<file path="config.mk">
export PLATFORM = asap7
export DESIGN_NAME = bus_arbiter
export DESIGN_NICKNAME = d
export VERILOG_FILES = /design/src/rtl/bus_arbiter.sv
export SDC_FILE = /design/constraint.sdc
export NUM_CORES = 1
export LEC_CHECK = 0
export BUFFER_PORTS_ARGS = -buffer_cell BUFx2_ASAP7_75t_R
export CORE_ASPECT_RATIO = 1.25
export CORE_UTILIZATION = 47
export CORNER = BC
export CTS_CLUSTER_DIAMETER = 25
export DETAILED_ROUTE_END_ITERATION = 6
export GPL_TIMING_DRIVEN = 0
export HOLD_SLACK_MARGIN = 15.0
export PLACE_DENSITY_LB_ADDON = 0.12
export SYNTH_ARGS = -nofsm -noshare
export SYNTH_HDL_FRONTEND = slang
export SYNTH_SLANG_ARGS = --single-unit
</file>
<file path="constraint.sdc">
# times in ps, capacitances in fF
create_clock -name clk -period 164 [get_ports clk]
set_input_delay 0 -clock clk [delete_from_list [all_inputs] [get_ports clk]]
set_output_delay 0 -clock clk [all_outputs]
set_load 3 [all_outputs]
</file>
<file path="src/rtl/bus_arbiter.sv">
// Round-robin bus arbiter: one owner at a time, read/write handshake tracking,
// per-transaction timeout with a one-cycle bus_err pulse to the stalled owner.
module bus_arbiter #(
    parameter int NUM_MASTERS    = 4,
    parameter int TIMEOUT_CYCLES = 16
) (
    input  logic                   clk,
    input  logic                   rst,
    input  logic [NUM_MASTERS-1:0] req,
    output logic [NUM_MASTERS-1:0] gnt,
    output logic [NUM_MASTERS-1:0] bus_err,
    input  logic [1:0]             bus_control,
    output logic                   park_en,
    output logic                   busy
);

    localparam int OW = $clog2(NUM_MASTERS);
    localparam int CW = $clog2(TIMEOUT_CYCLES + 1);

    typedef enum logic [3:0] {
        IDLE       = 4'b0001,
        GRANT      = 4'b0010,
        WAIT_RSP   = 4'b0100,
        TURNAROUND = 4'b1000
    } state_t;

    state_t                 state, state_nxt;
    logic [OW-1:0]          owner, last_owner, winner, cand;
    logic [CW-1:0]          cnt;
    logic [NUM_MASTERS-1:0] owner_oh;
    logic                   any_req, found, tmo, err_nxt;
    int                     sum;

    assign any_req = |req;
    assign tmo     = (cnt == CW'(TIMEOUT_CYCLES - 1));
    assign busy    = (state != IDLE);
    assign park_en = (state == IDLE);

    // Search from the master after the last owner, wrapping around.
    always_comb begin
        winner = last_owner;
        found  = 1'b0;
        sum    = 0;
        cand   = '0;
        for (int i = 1; i <= NUM_MASTERS; i++) begin
            sum = int'(last_owner) + i;
            if (sum >= NUM_MASTERS) sum = sum - NUM_MASTERS;
            cand = OW'(sum);
            if (!found && req[cand]) begin
                winner = cand;
                found  = 1'b1;
            end
        end
    end

    for (genvar i = 0; i < NUM_MASTERS; i++) begin : g_oh
        assign owner_oh[i] = (owner == OW'(i));
    end

    assign gnt = busy ? owner_oh : '0;

    always_comb begin
        state_nxt = state;
        err_nxt   = 1'b0;
        case (state)
            IDLE: if (any_req) state_nxt = GRANT;
            GRANT: begin
                if (bus_control[0]) state_nxt = bus_control[1] ? WAIT_RSP : TURNAROUND;
                else if (tmo) begin
                    state_nxt = IDLE;
                    err_nxt   = 1'b1;
                end
            end
            WAIT_RSP: begin
                if (bus_control[0]) state_nxt = IDLE;
                else if (tmo) begin
                    state_nxt = IDLE;
                    err_nxt   = 1'b1;
                end
            end
            TURNAROUND: state_nxt = IDLE;
            default:    state_nxt = IDLE;
        endcase
    end

    always_ff @(posedge clk) begin
        if (rst) begin
            state      <= IDLE;
            owner      <= '0;
            last_owner <= OW'(NUM_MASTERS - 1);
            cnt        <= '0;
            bus_err    <= '0;
        end else begin
            state   <= state_nxt;
            bus_err <= err_nxt ? owner_oh : '0;
            if (state == IDLE && any_req) begin
                owner      <= winner;
                last_owner <= winner;
            end
            // Counter restarts on each entry to a timed state and saturates.
            if ((state_nxt == GRANT && state != GRANT) ||
                (state_nxt == WAIT_RSP && state != WAIT_RSP))
                cnt <= '0;
            else if ((state == GRANT || state == WAIT_RSP) && cnt != CW'(TIMEOUT_CYCLES))
                cnt <= cnt + 1'b1;
        end
    end

endmodule

</file>
==> results.yml, run 1 <==
floorplan:
  fp.dieH_um: 8.120
  dieArea_um2: 56.00
  row_count: 22
  core_um2: 28.87
  boundaryPins: 18
  start_util_pct: 48.79
  die_width_um: 6.896
clock_tree:
  cts_made_buffers: 3
  numClockSinks: 17
  htree_levels: 1
  cts_root_buf: "BUFx2"
  clk_latency_ps: 32
  cts_tree: "built"
  clk_transition_reported_paths_ps: 22
  clk_path_buf_depth: 2
critical_path:
  rr_startpoint: "state[0]"
  r2r_slack_ps: 3
  path_cells: "AND4x2 -> INVx2 -> AND3x1 -> BUFx3"
  startpoint_type: "register"
  worstSetupEndpointType: "output port"
  critPathMaxFanout: 6
  slowest_delay_ps: 51
  critPathKind: "register to output port"
  worstPathArrival_ps: 163
  crit_slowest_cell: "DFFHQNx2"
  critPathRequiredTime_ps: 164
  reg2regPathDepth: 6
  rr_endpoint: "cnt[4]"
drt:
  dr_wl_m4_um: 14
  viasPerCell: 5.439
  postRouteAntennaNets: 0
  wl_m2_um: 93
  route.m3.wl_um: 131
  route.detailed.drc: 0
  vias: 1077
  drt_iter0_markers: 16
  wire_per_inst_um: 1.232
  wl_um: 244
  dr.pass1.iters: 2
synthesis:
  synth_seq_cells: 17
  synthCells: 115
  synth_area_leaders: "DFFHQNx1, AND3x1, INVx1"
  yosysTopAreaCellShare_pct: 35.20
  yosys.cell_types.count: 29
  synthArstFlopShare_pct: 0
  ys_warn_count: 1
  syn_nets: 123
  yosys.cell_count.top_type: "INVx1"
  synthTopCellsByCount: "INVx1, DFFHQNx1, AND3x1"
  synth.cell_area_um2: 14.08
  yosys.area.top_type: "DFFHQNx1"
  avgSynthCellArea_um2: 0.1225
  synth_flop_cell: "DFFHQNx1"
  synth-seq-area-share_pct: 35.20
sta:
  worst_slew_pin_slew_ps: 42.77
  fin_crit_ps: 162.9
  fmax_mhz: 6141
  slew_viol_final: 0
  clock-skew-final_ps: 2.406
  timing.final.crit_share_pct: 99.30
  finalHoldViolations: 0
  max_slew_margin_pct: 86.63
  rsz0062_at_grt: "true"
  tns_ps: 0
  hold_ws_ps: 15.64
  setup_viol: 0
pwr:
  p_seq_share_pct: 42.9
  power_switching_uw: 152.1
  combPwrFrac_pct: 39.2
  power.density_nw_per_um2: 24440
  p_int_uw: 300.6
  p_leak_uw: 0.01160
  swShare_pct: 33.59
  ir_worst_vdd_uv: 9729
  clkPwrFrac_pct: 18.0
final_layout:
  n_fill_cell: 166
  area_growth_pct: 31.47
  instances_no_fill: 198
  antenna_cells: 0
  drive_gt1_share_pct: 43.51
  final_nets: 163
min_path:
  min-delay-start: "bus_control[0]"
  hold_end: "bus_err[1]"
  worstHoldPathCells: 5
  hp-class: "input pin to register"
placement:
  placed_cells: 175
  hpwl_um: 186.1
  place_congestion: 0.4798
  io_buffers: 16
grt:
  grt.overflow.total: 0
  grt_pass1_vias: 1099
  gr-usage-all-layers_pct: 5.606
  grt_max_degree: 10
  grt_pass1_wl_um: 420
flow_run:
  drv_cap: 0
outcome:
  status: "completed"
==> critical path: cells and delay by family (launching register included) <==
family                 cells  cell delay [ps]
buffers and inverters      2               25
flip-flops                 1               51
AND/OR/NAND/NOR            2               52
==> flip-flops by register name, indices dropped and copies added, names as in the netlist <==
signal and cells:
state 4, owner 2, cnt 5, last_owner 2, bus_err 4
==> per-layer routing <==
layer / vias to the layer above / global-route usage [%] / share of wire [%]
M4: 7 / 1.968 / 5.7
M5: 0 / 1.859 / 1.6
M2: 567 / 10.83 / 38
M1: 464 / - / -
M7: - / 0 / 0
M6: 0 / 0 / 0
M3: 39 / 12.36 / 54
==> per-stage QoR <==
| step | total power (uW) | util, % | cell area, um^2 | setup slack (ps) |
|---|---|---|---|---|
| 2_1_floorplan | 326.5 | - | 14.16 | -7.723 |
| 3_3_place_gp | 351.7 | 57.53 | 16.61 | -12.32 |
| 3_5_place_dp | 354.5 | 57.53 | 16.61 | -11.63 |
| 4_1_cts | 442.4 | 63.13 | 18.23 | -0.6986 |
| 5_1_grt | 465.0 | 64.14 | 18.52 | -4.622 |
| 6_report | 452.6 | 64.14 | 18.52 | 1.148 |
==> worst max-delay path by stage <==
stage / start / slack (ps) / cells past startpoint / endpoint
floorplan: state[2] / -8 / 6 / cnt[4]
finish: state[1] / 1 / 4 / gnt[1]
global route: state[0] / -5 / 5 / gnt[1]
global placement: state[2] / -12 / 6 / cnt[4]
detailed placement: state[2] / -12 / 6 / cnt[4]
CTS: state[0] / -0.7 / 5 / gnt[1]
==> kinds of logic (layout without fill, tap and decap cells) <==
| family | after synthesis | in the layout | share of synthesized area, % |
|---|---|---|---|
| and+or+nand+nor | 50 | 50 | 34.37 |
| buffers and inverters | 27 | 66 | 10.87 |
| AOI/OAI and AO/OA | 18 | 18 | 15.84 |
| DFF | 17 | 17 | 35.20 |
| xor gates and xnor gates | 3 | 3 | 3.727 |
==> power by group through the flow <==
| stage | combinational (uW) | clock, uW | sequential [uW] |
|---|---|---|---|
| 3_3_place_gp | 152 | 0 | 200 |
| 3_5_place_dp | 154 | 0 | 201 |
| 4_1_cts | 166 | 82.1 | 194 |
| 6_report | 177 | 81.4 | 194 |
| 5_1_grt | 184 | 85.8 | 195 |
| 2_1_floorplan | 128 | 0 | 198 |
==> placed cells by master (no fill, tap or decap) <==
cell type	Yosys	routed
AOI21x1	1	1
AND5x1	4	4
DFFHQNx1	17	15
OR5x1	1	1
NOR2x1	6	6
OR3x2	1	1
AND4x2	1	2
NAND2x2	0	1
OA31x2	1	1
OR2x6	0	1
AO31x2	1	1
AND4x1	2	1
OR4x1	3	3
INVx2	0	2
OA211x2	2	2
AND2x4	1	2
AO221x1	1	1
DFFHQNx2	0	2
OAI21x1	3	3
AO221x2	1	1
BUFx3	1	13
NOR3x1	2	2
BUFx6f	3	1
OR2x2	4	3
AO21x1	5	5
INVx1	23	21
AO22x1	1	1
OR3x1	5	5
OA21x2	2	2
NAND2x1	4	3
BUFx2	0	29
AND2x2	4	3
XNOR2x1	3	3
AND3x1	12	12
==> layout make-up <==
cell class | count | area [um^2] | area share [%]
inverters | 23 | 1.035 | 5.591
repair buffers | 37 | 2.872 | 15.51
flip-flops and latches | 17 | 4.986 | 26.93
plain buffers | 2 | 0.2333 | 1.260
clock buffers | 4 | 0.2916 | 1.575
well taps | 44 | 1.283 | 6.929
multi-input cells | 71 | 7.815 | 42.20
==> timing repair <==
action                                  4_1_cts  5_1_grt
endpoints found under the setup margin       12        6
setup buffers                                 5        3
hold endpoints to repair                     17        0
hold buffers                                 13        0
pin swaps                                     1        3
resized for setup                             8        2
Note: power is estimated with default switching activity, not from simulation.
==> inputs of run 2 (changes only) <==
--- a/config.mk
+++ b/config.mk
@@ -11,8 +11,9 @@
 export CORNER = BC
 export CTS_CLUSTER_DIAMETER = 25
 export DETAILED_ROUTE_END_ITERATION = 6
-export GPL_TIMING_DRIVEN = 0
+export GPL_TIMING_DRIVEN = 1
 export HOLD_SLACK_MARGIN = 15.0
+export MAX_ROUTING_LAYER = M5
 export PLACE_DENSITY_LB_ADDON = 0.12
 export SYNTH_ARGS = -nofsm -noshare
 export SYNTH_HDL_FRONTEND = slang
==> results.yml, run 2 (synthesized netlist as in run 1, its figures left out) <==
outcome:
  status: "complete, but fails checks"
  violations: "setup timing"
clock_tree:
  clk_latency_ps: 33
  htree_levels: 1
  cts_tree: "built"
  clk_path_buf_depth: 2
  cts_root_buf: "BUFx2"
  numClockSinks: 17
  clk_transition_reported_paths_ps: 23
  cts_made_buffers: 3
pwr:
  p_leak_uw: 0.01224
  ir_worst_vdd_uv: 10270
  power.density_nw_per_um2: 25980
min_path:
  min-delay-start: "req[1]"
  hold_end: "last_owner[0]"
  hp-class: "input pin to register"
  worstHoldPathCells: 4
sta:
  max_slew_margin_pct: 85.86
  setup_viol: 1
  fmax_mhz: 5997
  timing.final.crit_share_pct: 101.7
  hold_ws_ps: 16.00
  clock-skew-final_ps: 2.480
  rsz0062_at_grt: "true"
  worst_slack_ps: -2.762
  slew_viol_final: 0
  worst_slew_pin_slew_ps: 45.25
  fin_crit_ps: 166.8
  finalHoldViolations: 0
  tns_ps: -2.762
flow_run:
  drv_cap: 0
critical_path:
  rr_endpoint: "cnt[4]"
  worstSetupEndpointType: "register"
  r2r_slack_ps: -3
  critPathKind: "register to register"
  critPathRequiredTime_ps: 190
  rr_startpoint: "state[1]"
  reg2regPathDepth: 6
  critPathMaxFanout: 5
  worstPathArrival_ps: 193
  startpoint_type: "register"
grt:
  grt_util_m2_pct: 12.64
  grtUsagem4_pct: 1.895
  grt_pass1_wl_um: 453
  top_usage_layer: "M3"
  gr-usage-all-layers_pct: 7.842
  grt_pass1_vias: 1109
  grtUsagem3_pct: 12.74
  grt.overflow.total: 0
  grt_max_degree: 11
final_layout:
  antenna_cells: 0
  final_cell_mix: "BUFx2, INVx1, BUFx3, DFFHQNx1, AND3x1"
  area_growth_pct: 36.13
  drive_gt1_share_pct: 44.59
  largest_reg_flops: 5
  final_util_pct: 66.41
  top_regs: "cnt x5, bus_err x4, state x4"
  layout_commonest_cell: "BUFx2"
  final_nets: 166
  largest-register: "cnt"
  final_area_um2: 19.17
placement:
  dp_slack_ps: -0.3585
  hpwl_um: 199.1
  place_area_um2: 17.03
  place_congestion: 0.5276
  io_buffers: 17
drt:
  wire_per_inst_um: 1.284
  route.detailed.drc: 0
  drt_iter0_markers: 12
  viasPerCell: 5.423
  postRouteAntennaNets: 0
  dr.pass1.iters: 3
  vias: 1090
  wl_um: 258
floorplan:
  row_count: 22
  fp.dieH_um: 8.120
  start_util_pct: 48.79
  core_um2: 28.87
  die_width_um: 6.896
  boundaryPins: 18
  dieArea_um2: 56.00
run 2: how the worst max path moves through the flow:
stage,endpoint,depth (start not counted),startpoint
finish,cnt[4],6,state[1]
global route,cnt[4],6,state[1]
CTS,cnt[4],6,state[1]
detailed placement,owner[0],5,last_owner[0]
global placement,owner[0],5,last_owner[0]
floorplan,cnt[4],6,state[2]
run 2: worst max-delay path, cell delays in order, from the launching register on:
cell	delay, ps
DFFHQNx2	47
BUFx6f	17
XNOR2x1	14
OR2x2	22
OR5x1	34
XNOR2x1	12
AND2x4	15
run 2: cell type report:
type,instances,area [um^2]
Clock buffer,4,0.4520
Fill cell,168,9.696
Inverter,23,1.064
Multi-Input combinational cell,71,7.946
Sequential cell,17,4.986
Tap cell,44,1.283
Timing Repair Buffer,42,3.441
run 2: timing repair:
| item | 4_1_cts | 5_1_grt |
|---|---|---|
| setup endpoints to repair | 5 | 13 |
| setup buffers | 4 | 0 |
| gates resized for setup | 7 | 7 |
| pin swaps | 1 | 5 |
| hold endpoints to repair | 17 | 0 |
| hold buffers | 11 | 0 |
run 2: metal layers:
layer,wire length (um),vias to the layer above
M1,-,470
M2,106,572
M3,133,42
M4,13,6
M5,5,0
M6,0,0
M7,0,-
run 2: where the power goes:
group          leakage, uW  switching, uW  internal, uW
combinational      0.00909           88.8          97.0
sequential         0.00280           17.0           177
clock             0.000359           52.3          65.9
total               0.0122            158           340
run 2: through the flow:
stage	power, uW	std cells
floorplan	326.5	115
global placement	357.3	182
detailed placement	359.4	182
CTS	495.9	201
global route	512.9	201
finish	498.2	201
